## src/rtl/onn_phase_loader.sv

```systemverilog
// onn_phase_loader
// ----------------
// Initialisation and convergence controller for the 3x5 ONN neuron array.
// After an accepted start it writes a captured initial-phase pattern into the
// neurons one per cycle, then lets the network oscillate. After each full_tick
// it strobes state_cheak and reads back the neurons' state_changed flags.
// It stops with converged once STABLE_TICKS consecutive checks report no
// change, or with timeout once MAX_TICKS full_ticks have been accepted.
//
// Ports
//   sclk          in   system clock, rising edge
//   re_n          in   asynchronous active-low reset
//   start         in   level; accepted only in IDLE or DONE
//   pattern       in   N*PW initial phases, neuron k = pattern[k*PW +: PW]
//   full_tick     in   one-cycle pulse at the end of an oscillation period
//   state_changed in   N per-neuron phase-changed flags
//   ini_phase     out  PW shared initial-phase bus
//   ren           out  N one-hot per-neuron write enable
//   drop          out  write strobe
//   state_cheak   out  one-cycle check strobe to all neurons
//   busy          out  high in LOAD, RUN, CHECK, SAMPLE
//   converged     out  sticky until next accepted start or reset
//   timeout       out  sticky until next accepted start or reset
//   tick_count    out  TW accepted full_ticks since last start (saturating)
//   dbg_state     out  current FSM state encoding, for observation only
//
// Write interface: a neuron k loads ini_phase on the rising edge where
// ren[k] & drop is high. There is no back-pressure; the neurons must accept
// one write per cycle. ren/drop are only ever high in LOAD.
//
// All outputs come straight from flops; every output value is computed from
// the next state in the combinational process and registered together.

module onn_phase_loader #(
    parameter int N            = 15,
    parameter int PW           = 4,
    parameter int STABLE_TICKS = 4,
    parameter int MAX_TICKS    = 200,
    parameter int TW           = 8
) (
    input  logic            sclk,
    input  logic            re_n,
    input  logic            start,
    input  logic [N*PW-1:0] pattern,
    input  logic            full_tick,
    input  logic [N-1:0]    state_changed,
    output logic [PW-1:0]   ini_phase,
    output logic [N-1:0]    ren,
    output logic            drop,
    output logic            state_cheak,
    output logic            busy,
    output logic            converged,
    output logic            timeout,
    output logic [TW-1:0]   tick_count,
    output logic [2:0]      dbg_state
);

    localparam int IW = (N > 1) ? $clog2(N) : 1;
    localparam int SW = $clog2(STABLE_TICKS + 1);
    localparam logic [N-1:0] REN_LSB = {{(N-1){1'b0}}, 1'b1};

    typedef enum logic [2:0] {
        S_IDLE   = 3'd0,
        S_LOAD   = 3'd1,
        S_RUN    = 3'd2,
        S_CHECK  = 3'd3,
        S_SAMPLE = 3'd4,
        S_DONE   = 3'd5
    } state_t;

    state_t            state, state_nx;
    logic [IW-1:0]     idx, idx_nx, idx_inc;
    logic [SW-1:0]     stable_cnt, stable_nx, stable_inc, stable_new;
    logic [N*PW-1:0]   shadow, shadow_nx;

    logic [PW-1:0]     ini_nx;
    logic [N-1:0]      ren_nx;
    logic              drop_nx, cheak_nx, busy_nx, conv_nx, tmo_nx;
    logic [TW-1:0]     tick_nx;

    assign dbg_state = state;

    // State and output registers
    always_ff @(posedge sclk or negedge re_n) begin
        if (!re_n) begin
            state       <= S_IDLE;
            idx         <= '0;
            stable_cnt  <= '0;
            shadow      <= '0;
            ini_phase   <= '0;
            ren         <= '0;
            drop        <= 1'b0;
            state_cheak <= 1'b0;
            busy        <= 1'b0;
            converged   <= 1'b0;
            timeout     <= 1'b0;
            tick_count  <= '0;
        end else begin
            state       <= state_nx;
            idx         <= idx_nx;
            stable_cnt  <= stable_nx;
            shadow      <= shadow_nx;
            ini_phase   <= ini_nx;
            ren         <= ren_nx;
            drop        <= drop_nx;
            state_cheak <= cheak_nx;
            busy        <= busy_nx;
            converged   <= conv_nx;
            timeout     <= tmo_nx;
            tick_count  <= tick_nx;
        end
    end

    // Next-state and next-output logic
    always_comb begin
        state_nx   = state;
        idx_nx     = idx;
        stable_nx  = stable_cnt;
        shadow_nx  = shadow;
        ini_nx     = '0;
        ren_nx     = '0;
        drop_nx    = 1'b0;
        cheak_nx   = 1'b0;
        conv_nx    = converged;
        tmo_nx     = timeout;
        tick_nx    = tick_count;
        idx_inc    = idx + 1'b1;
        stable_inc = stable_cnt + 1'b1;
        stable_new = '0;

        case (state)
            S_IDLE, S_DONE: begin
                if (start) begin
                    shadow_nx = pattern;
                    conv_nx   = 1'b0;
                    tmo_nx    = 1'b0;
                    tick_nx   = '0;
                    stable_nx = '0;
                    idx_nx    = '0;
                    state_nx  = S_LOAD;
                    // Neuron 0 is presented in the first LOAD cycle, so its
                    // phase comes from the live pattern being captured now.
                    ren_nx    = REN_LSB;
                    drop_nx   = 1'b1;
                    ini_nx    = pattern[PW-1:0];
                end
            end

            S_LOAD: begin
                if (idx == IW'(N - 1)) begin
                    idx_nx   = '0;
                    state_nx = S_RUN;
                end else begin
                    idx_nx  = idx_inc;
                    ren_nx  = REN_LSB << idx_inc;
                    drop_nx = 1'b1;
                    ini_nx  = shadow[idx_inc*PW +: PW];
                end
            end

            S_RUN: begin
                if (full_tick) begin
                    if (tick_count != {TW{1'b1}}) begin
                        tick_nx = tick_count + 1'b1;
                    end
                    cheak_nx = 1'b1;
                    state_nx = S_CHECK;
                end
            end

            S_CHECK: begin
                state_nx = S_SAMPLE;
            end

            S_SAMPLE: begin
                stable_new = (|state_changed) ? '0 : stable_inc;
                stable_nx  = stable_new;
                // Convergence is tested first so it wins a same-cycle tie.
                if (stable_new == SW'(STABLE_TICKS)) begin
                    conv_nx  = 1'b1;
                    state_nx = S_DONE;
                end else if (tick_count >= TW'(MAX_TICKS)) begin
                    tmo_nx   = 1'b1;
                    state_nx = S_DONE;
                end else begin
                    state_nx = S_RUN;
                end
            end

            default: begin
                state_nx = S_IDLE;
            end
        endcase

        busy_nx = (state_nx == S_LOAD) || (state_nx == S_RUN) ||
                  (state_nx == S_CHECK) || (state_nx == S_SAMPLE);
    end

endmodule

```

## config.mk

```make
export PLATFORM = ihp-sg13g2
export DESIGN_NAME = onn_phase_loader
export DESIGN_NICKNAME = d
export VERILOG_FILES = /design/src/rtl/onn_phase_loader.sv
export SDC_FILE = /design/constraint.sdc
export NUM_CORES = 1
export LEC_CHECK = 0
export BUFFER_PORTS_ARGS = -buffer_cell sg13g2_buf_2
export CORE_MARGIN = 22
export CORE_UTILIZATION = 45
export CTS_CLUSTER_DIAMETER = 30
export CTS_CLUSTER_SIZE = 8
export DETAILED_ROUTE_END_ITERATION = 6
export PLACE_DENSITY = 0.69
export SLEW_MARGIN = 20
export SYNTH_ARGS = -nofsm -noshare
export SYNTH_HDL_FRONTEND = slang
export SYNTH_SLANG_ARGS = --single-unit
```

## constraint.sdc

```tcl
create_clock -name sclk -period 1.35 [get_ports sclk]
set_input_delay 0 -clock sclk [delete_from_list [all_inputs] [get_ports sclk]]
set_output_delay 0 -clock sclk [all_outputs]
set_load 0.02 [all_outputs]
```

Yosys cells after proc, flatten, opt, wreduce, memory -nomap -nowiden --
Cells that the tools add are included. W data, S select, Z words.
Word-level totals: output and inout port bits 35, input bits 79, word-level logic and storage cells 84, register bits 102
Operators by class: muxes and demuxes 33, order comparisons 1, shift operators 2, add/subtract/negate cells 3, reductions and logical operators 15, equality and inequality tests 18
Operator list (count):
- $shiftx A60 B7 Y4 | 1
- $pmux W15 S2 | 1
- $mux W8 | 3
- $mux W3 | 7
- $mux W4 | 4
- $pmux W4 S2 | 2
- $pmux W8 S2 | 1
- $mux W15 | 1
- $pmux W3 S5 | 1
- $reduce_or A15 Y1 | 1
- $shl A1 B4 Y15 const A | 1
- $eq A3 B2 Y1 const B | 4
- $eq A3 B3 Y1 const B | 4
- $ne A2 B2 Y1 const B | 6
- $mux W1 | 9
- $add A8 B1 Y8 const B | 1
- $ge A8 B8 Y1 const B | 1
- $ne A8 B8 Y1 const B | 1
- $reduce_and A4 Y1 | 2
- $eq A3 B1 Y1 const B | 2
- $pmux W1 S2 | 3
- $pmux W3 S2 | 1
- $reduce_and A2 Y1 | 3
- $reduce_bool A2 Y1 | 3
- other kinds (7) | 9

Longest topological paths before layout --
Gate-level depths: netlist of run 1.
depth in word-level cells 9, mapped depth 8, depth with buffers taken out 5

Least setup slack after synthesis of run 1 --
OpenSTA, ideal clock, no wires.
path kind register to register, start register tick_count[0], end register tick_count[3], arrival time 1.037 ns, buffers on the path 3, required time 1.232 ns, setup time 0.118 ns, setup slack 0.195 ns, cell stages (with the launch flop) 9, clock period less this slack 1.155 ns, cell sequence dfrbpq_1 and3_1 buf_2 and4_1 buf_2 a221oi_1 buf_4 o21ai_1 a21o_1
Between the ends: longest elaborated chain between the ends 4, elaborated cells on any way between the ends 7, classes of those cells add/sub (1); eq/ne (2); mux (3); reduce/logical (1)
Ends and longest elaborated chain:
- start, declared | line 54 | output logic [TW-1:0] tick_count,
- start signal, assigned | line 110 | tick_count <= tick_nx;
- $add A8 B1 Y8 | line 164 | tick_nx = tick_count + 1'b1;
- $mux W8 | line 163 | if (tick_count != {TW{1'b1}}) begin
- $mux W8 | line 162 | if (full_tick) begin
- $pmux W8 S2 | line 131 | case (state)
Several ways; a longest one is shown, not always the timed one. The select of a mux whose other input is x is not followed. A chain may end at the register's enable or synchronous reset.

Worst setup path in the final report of run 1 --
start register state[1] (netlist: dbg_state[1]), end register shadow[56]
Between the ends: longest elaborated chain between the ends 3, elaborated cells on any way between the ends 4, classes of those cells eq/ne (1); reduce/logical (3)
Ends and longest elaborated chain:
- start, declared | line 71 | state_t state, state_nx;
- start signal, assigned | line 99 | state <= state_nx;
- $eq A3 B3 Y1 or $logic_not A3 Y1 (tied branches) | line 131
- $reduce_or A2 Y1 * | line 131
- $reduce_and A2 Y1 (no line) *
- end signal, assigned | line 102 | shadow <= shadow_nx;
- end, declared | line 74 | logic [N*PW-1:0] shadow, shadow_nx;
Every way passes the cells marked *; elsewhere a longest branch is shown, timed or not.

==> flow_metrics.py, run 1 <==
metrics = {
    "outcome": {
        "status": "complete, but fails checks",
        "violations": "fanout limit",
    },
    "routing": {
        "postRouteAntennaNets": 0,
        "metal3WireLength_mm": 8.504,
        "num_vias": 3887,
        "routedLengthmetal2_mm": 10.09,
        "drc": 0,
        "post_drt_via_cell_ratio": 6.008,
        "drt-wirelength-per-cell_um": 29.45,
        "drt_iter0_markers": 196,
        "drtPass1Iterations": 4,
        "dr_wl_metal4_um": 456,
        "drt-total-wl_mm": 19.05,
    },
    "global_route": {
        "grt_max_degree": 17,
        "busiest_layer": "Metal2",
        "grt_pass1_vias": 4195,
        "track_usage_pct": 7.509,
        "use_metal2_pct": 18.95,
        "antenna_found_initial": 0,
        "overflow": 0,
        "grt_pass1_wl_mm": 28.97,
        "use_metal4_pct": 0.1469,
        "gr-usage-metal3_pct": 11.80,
    },
    "synthesis": {
        "ys_seq_area_share_pct": 55.96,
        "synth.avg_cell_area_um2": 21.21,
        "syn-num-nets": 500,
        "synth_largest_area_cell": "dfrbpq_1",
        "synthTopCellsByArea": "dfrbpq_1 (56%), mux2_1 (13%), mux4_1 (4.3%)",
        "yosysTopAreaCellShare_pct": 55.96,
        "netlist_area_um2": 8930,
        "post_synth_inst_count": 421,
        "yosysWarnings": 1,
        "synth.distinct_cells": 34,
        "synth-seq-cells": 102,
    },
    "timing": {
        "drv_fanout": 1,
        "min_period_ps": 1246,
        "clock.fmax_mhz": 802.7,
        "max_slew_margin_pct": 89.93,
        "fin_ws_ps": 104.2,
        "finalClockSkew_ps": 2.741,
        "worst_pin_slew_ps": 252.4,
        "hold_viol_final": 0,
        "rsz0062_at_grt": "no",
        "setup_tns_ps": 0,
        "finalSetupViolCount": 0,
        "period_share_pct": 92.28,
        "finalMaxSlewViolations": 0,
    },
    "pwr": {
        "power.share.clock_pct": 22.3,
        "p_int_uw": 9295,
        "switching_share_pct": 22.61,
        "peakVddDrop_uv": 41740,
        "p_per_area_nw_per_um2": 1012,
        "power.switching_uw": 2716,
        "pwr-share-seq_pct": 51.1,
        "p_leak_uw": 0.5931,
        "combPwrFrac_pct": 26.6,
    },
    "placement": {
        "dpl.hpwl_mm": 14.73,
        "port_buffers": 113,
        "gp_congestion": 0.5646,
        "place_ws_ps": 69.61,
    },
    "setup_path": {
        "cp-end-kind": "register",
        "critPathLaunchType": "register",
        "max_stage_delay_ps": 240,
        "crit_slowest_cell": "dfrbpq_1",
        "crit_path_cell_trace": "nor2b_2 > and3_2 > buf_8 > buf_1 > mux2_1",
        "cp_max_fo": 8,
        "cp.required_ps": 1520,
        "crit_type": "register to register",
        "worst_ep_arrival_time_ps": 1420,
    },
    "cts": {
        "cts_tree": "built",
        "htreeDepth": 4,
        "cts_max_path_buffers": 2,
        "clk_latency_ps": 290,
        "cts.sinks": 102,
        "clk_pin_slew_worst_paths_ps": 30,
        "numCtsBuffers": 17,
        "cts_root_buffer": "buf_8",
    },
    "floorplanning": {
        "die_x_um": 184.9,
        "io_pins": 114,
        "die_area_um2": 34180,
        "core_um2": 19670,
        "die_h_um": 184.9,
        "tap_cells": 0,
        "start_util_pct": 45.40,
        "rows": 37,
    },
    "finish": {
        "fillers": 961,
        "area_delta_synth_final_pct": 32.85,
        "layout_common_cells": "buf_2 (122), dfrbpq_1 (102), mux2_1 (66), dlygate4sd3_1 (63), buf_1 (41)",
        "antennaDiodeCount": 0,
        "nNetsFinal": 718,
        "drive_gt1_share_pct": 23.80,
        "post-route-util_pct": 60.32,
        "layout_commonest_cell": "buf_2",
    },
    "run": {
        "maxCapViolCount": 0,
    },
    "min_path": {
        "hold_path_class": "primary input to register",
    },
}
critical path: cells and delay by family, from the launching register on:
kind | cells | cell delay, ps
DFF | 1 | 240
and+or+nand+nor | 2 | 380
buffers and inverters | 2 | 290
muxes | 1 | 210
cells in the mapped netlist:
master and number:
dfrbpq_1 102, mux2_1 66, o21ai_1 31, nand2_1 26, nor2_1 19, inv_1 17, nor3_1 17, buf_2 16
nor2b_1 11, a21oi_1 10, a22oi_1 10, mux4_1 10, a21o_1 9, nand2b_1 9, nand3_1 8, nand4_1 7
and2_1 6, buf_4 6, buf_8 5, nand3b_1 5, nor4_1 5, buf_1 4, and3_1 3, nor2_2 3
nor4_2 3, or2_1 3, nand2b_2 2, or4_1 2, a221oi_1 1, and4_1 1, nor2b_2 1, or3_1 1
or3_2 1, xnor2_1 1
power groups by stage:
| stage | combinational [uW] | clock, uW | sequential (uW) |
|---|---|---|---|
| floorplan | 2340 | 0 | 6080 |
| global placement | 3020 | 0 | 6160 |
| detailed placement | 3070 | 0 | 6200 |
| CTS | 3200 | 2730 | 6160 |
| global route | 3460 | 2820 | 6240 |
| finish | 3190 | 2680 | 6140 |
final timing paths:
path                              startpoint             to  slack [ps]  depth (start not counted)
hold reg to reg                      timeout        timeout         300                          2
max in group asynchronous               re_n     shadow[21]         560                          4
setup / recovery                dbg_state[1]     shadow[56]         100                          5
hold / removal             state_changed[13]  stable_cnt[0]          70                          5
min in group asynchronous               re_n     shadow[15]         330                          2
setup reg to reg                dbg_state[1]     shadow[56]         100                          5
cells by family after synthesis:
family	count (synthesis)	synth area share (%)
AO/OA/AOI/OAI	61	6.823
XOR/XNOR	1	0.1625
buffers and inverters	48	5.283
flip-flops	102	55.96
multiplexers	76	17.68
AND/OR/NAND/NOR	133	14.10
routing by layer:
metal / up-vias / share of wire (%)
Metal1: 2024 / -
Metal2: 1788 / 53
Metal3: 75 / 45
Metal4: 0 / 2.4
Metal5: - / 0
per-stage QoR:
step / total power, uW / hold WS (ps) / std cells / instance area, um2
5_1_grt: 12520 / 64.70 / 647 / 11860
6_report: 12010 / 68.13 / 647 / 11860
3_5_place_dp: 9267 / 181.6 / 556 / 10020
2_1_floorplan: 8421 / 95.57 / 421 / 8930
4_1_cts: 12090 / 51.91 / 646 / 11860
3_3_place_gp: 9181 / 183.7 / 556 / 10020
flip-flops by register name, summed over array words and instances (netlist names), 3 cells and up:
name        flops
dbg_state       3
idx             4
ini_phase       4
ren            15
shadow         60
stable_cnt      3
tick_count      8
layout make-up:
cell class / instances / area, um2 / area share, %
clock buffers: 17 / 749.3 / 6.316
clock inverters: 10 / 54.43 / 0.4588
inverters: 17 / 92.53 / 0.7799
multi-input cells: 271 / 3462 / 29.18
flip-flops and latches: 102 / 4997 / 42.12
repair buffers: 230 / 2509 / 21.15
repair_timing:
item / in CTS / in global routing
setup buffers: 0 / 1
endpoints found under the setup margin: 0 / 8
hold buffers: 63 / 0
gates resized for setup: 0 / 1
hold endpoints to repair: 69 / 0
(Power assumes the default switching activity.)
==> run 2: changes to the inputs <==
ABC_AREA = 1   (was not set)
CORE_ASPECT_RATIO = 0.75   (was not set)
CTS_BUF_LIST = sg13g2_buf_4   (was not set)
PLACE_DENSITY = 0.7   (was 0.69)
==> flow_metrics.py, run 2 <==
metrics = {
    "pwr": {
        "total_power_uw": 10590,
        "p_per_area_nw_per_um2": 965.4,
        "peakVddDrop_uv": 11820,
        "p_leak_uw": 0.5545,
    },
    "timing": {
        "worst_pin_slew_ps": 258.2,
        "min_period_ps": 1227,
        "drv_fanout": 1,
        "finalMaxSlewViolations": 0,
        "finalSetupViolCount": 0,
        "hold_viol_final": 0,
        "finalClockSkew_ps": 5.695,
        "period_share_pct": 90.86,
        "clock.fmax_mhz": 815.3,
        "max_slew_margin_pct": 89.70,
        "fin_ws_ps": 123.4,
        "rsz0062_at_grt": "no",
        "setup_tns_ps": 0,
    },
    "setup_path": {
        "crit_path_cell_trace": "inv_1 > a21oi_2 > nand3_1 > and3_1 > o21ai_1 > buf_2 > nand2_2 > nand2_1 > nand2_1",
        "worst-path-buf-inv": 2,
        "crit_slowest_cell": "dfrbpq_1",
        "cp.required_ps": 1530,
        "cp-end-kind": "register",
        "cpLargestDelayFamily": "simple AND/OR/NAND/NOR gates",
        "crit_type": "register to register",
        "critPathLaunchType": "register",
        "cp_max_fo": 8,
        "max_stage_delay_ps": 280,
        "path_common_cell": "nand2_1",
        "worst_ep_arrival_time_ps": 1410,
    },
    "cts": {
        "cts_tree": "built",
        "cts_max_path_buffers": 2,
        "cts_root_buffer": "buf_4",
        "clk_latency_ps": 290,
        "numCtsBuffers": 17,
        "clk_pin_slew_worst_paths_ps": 50,
        "htreeDepth": 4,
        "cts.sinks": 102,
    },
    "synthesis": {
        "synthTopCellsByArea": "dfrbpq_1 (60%), mux2_1 (12%), nand3_1 (4.1%)",
        "ys_seq_area_share_pct": 59.60,
        "synth_flop_cell": "dfrbpq_1",
        "yosysWarnings": 1,
        "synth_largest_area_cell": "dfrbpq_1",
        "post_synth_inst_count": 431,
        "synth.most_common_cell": "dfrbpq_1",
        "netlist_area_um2": 8384,
        "yosysTopAreaCellShare_pct": 59.60,
        "yosys-top-cells-count": "dfrbpq_1 (102), mux2_1 (56), nand2_1 (44)",
        "syn-num-nets": 510,
        "synth.distinct_cells": 30,
        "synth-seq-cells": 102,
        "synth.avg_cell_area_um2": 19.45,
    },
    "finish": {
        "drive_gt1_share_pct": 25.75,
        "area_delta_synth_final_pct": 30.82,
        "seq_area_um2": 5000,
        "reg.largest.list": "shadow: 60 flops, ren: 15 flops, tick_count: 8 flops",
        "largest_reg_flops": 60,
        "fin_area_um2": 10970,
        "nNetsFinal": 735,
        "layout_commonest_cell": "buf_2",
        "antennaDiodeCount": 0,
        "multi_input_area_um2": 2936,
        "fillers": 917,
        "layout_common_cells": "buf_2 (124), dfrbpq_1 (100), dlygate4sd3_1 (63), mux2_1 (56), inv_1 (45)",
        "regMostFlops": "shadow",
    },
    "global_route": {
        "grt_pass1_wl_mm": 28.32,
        "antenna_found_initial": 0,
        "track_usage_pct": 7.698,
        "overflow": 0,
        "grt_pass1_vias": 4136,
        "grt_max_degree": 17,
    },
    "routing": {
        "drt-wirelength-per-cell_um": 27.83,
        "drt_iter0_markers": 180,
        "postRouteAntennaNets": 0,
        "drtPass1Iterations": 4,
        "drc": 0,
        "num_vias": 3814,
        "post_drt_via_cell_ratio": 5.744,
        "drt-total-wl_mm": 18.48,
    },
    "floorplanning": {
        "rows": 31,
        "die_area_um2": 32700,
        "core_um2": 18450,
        "die_h_um": 162.2,
        "die_x_um": 201.6,
        "start_util_pct": 45.45,
        "io_pins": 114,
        "tap_cells": 0,
    },
    "placement": {
        "dpl-instance-area_um2": 9627,
        "port_buffers": 113,
        "dpl.hpwl_mm": 13.78,
        "gp_congestion": 0.5382,
        "place_ws_ps": 124.3,
    },
    "run": {
        "maxCapViolCount": 0,
    },
    "min_path": {
        "hold_path_class": "primary input to register",
    },
    "outcome": {
        "status": "complete, but fails checks",
        "violations": "fanout limit",
    },
}
## run 2: layout make-up
cell class                      instances  area share [%]
Multi-Input combinational cell        269           26.77
Sequential cell                       102           45.59
Clock inverter                         10          0.4963
Inverter                               41           2.167
Clock buffer                           17           2.250
Timing Repair Buffer                  225           22.73
## run 2: worst min-delay path, delay by kind of cell
| kind | cells | cell delay [ps] |
|---|---|---|
| simple gates | 4 | 170 |
| buf+inv | 1 | 50 |
| compound gates | 1 | 60 |
## run 2: timing repair
action,CTS,global route
hold buffers,63,0
setup buffers,0,1
setup endpoints to repair,0,6
resized for setup,0,2
endpoints found under the hold margin,70,0
## run 2: cells by family after synthesis
family / after synthesis / synth area share, %
compound gates: 54 / 6.503
xor+xnor: 3 / 0.5194
buf+inv: 60 / 5.389
flops: 102 / 59.60
mux: 56 / 12.12
simple gates: 156 / 15.86
## run 2: metrics by stage
step                hold slack (ps)  util (%)  cells
floorplan                     97.01         -    431
global placement              186.1     52.18    573
detailed placement            192.7     52.18    573
CTS                           2.534     59.39    663
global route                  9.566     59.45    664
finish                        16.48     59.45    664
## run 2: path summary, 6_finish.rpt
| check | slack [ps] | start | endpoint | cells after the start |
|---|---|---|---|---|
| max | 120 | dbg_state[2] | tick_count[2] | 9 |
| min | 20 | state_changed[6] | stable_cnt[0] | 6 |
| max reg2reg | 120 | dbg_state[2] | tick_count[2] | 9 |
| min reg2reg | 290 | converged | converged | 2 |
| max in group asynchronous | 520 | re_n | shadow[18] | 4 |
| min in group asynchronous | 330 | re_n | shadow[8] | 2 |
## run 2: per-layer routing
| layer | wire length (um) | track usage (%) | share of wire, % | vias to the layer above |
|---|---|---|---|---|
| Metal1 | - | - | - | 2001 |
| Metal2 | 10010 | 19.17 | 54 | 1745 |
| Metal3 | 8233 | 12.46 | 45 | 66 |
| Metal4 | 223 | 0 | 1.2 | 2 |
| Metal5 | 11 | 0 | 0.060 | - |
## run 2: report_power, final
group	internal, uW	switching (uW)
sequential	5750	468
combinational	1570	1660
clock	483	652
total	7810	2780
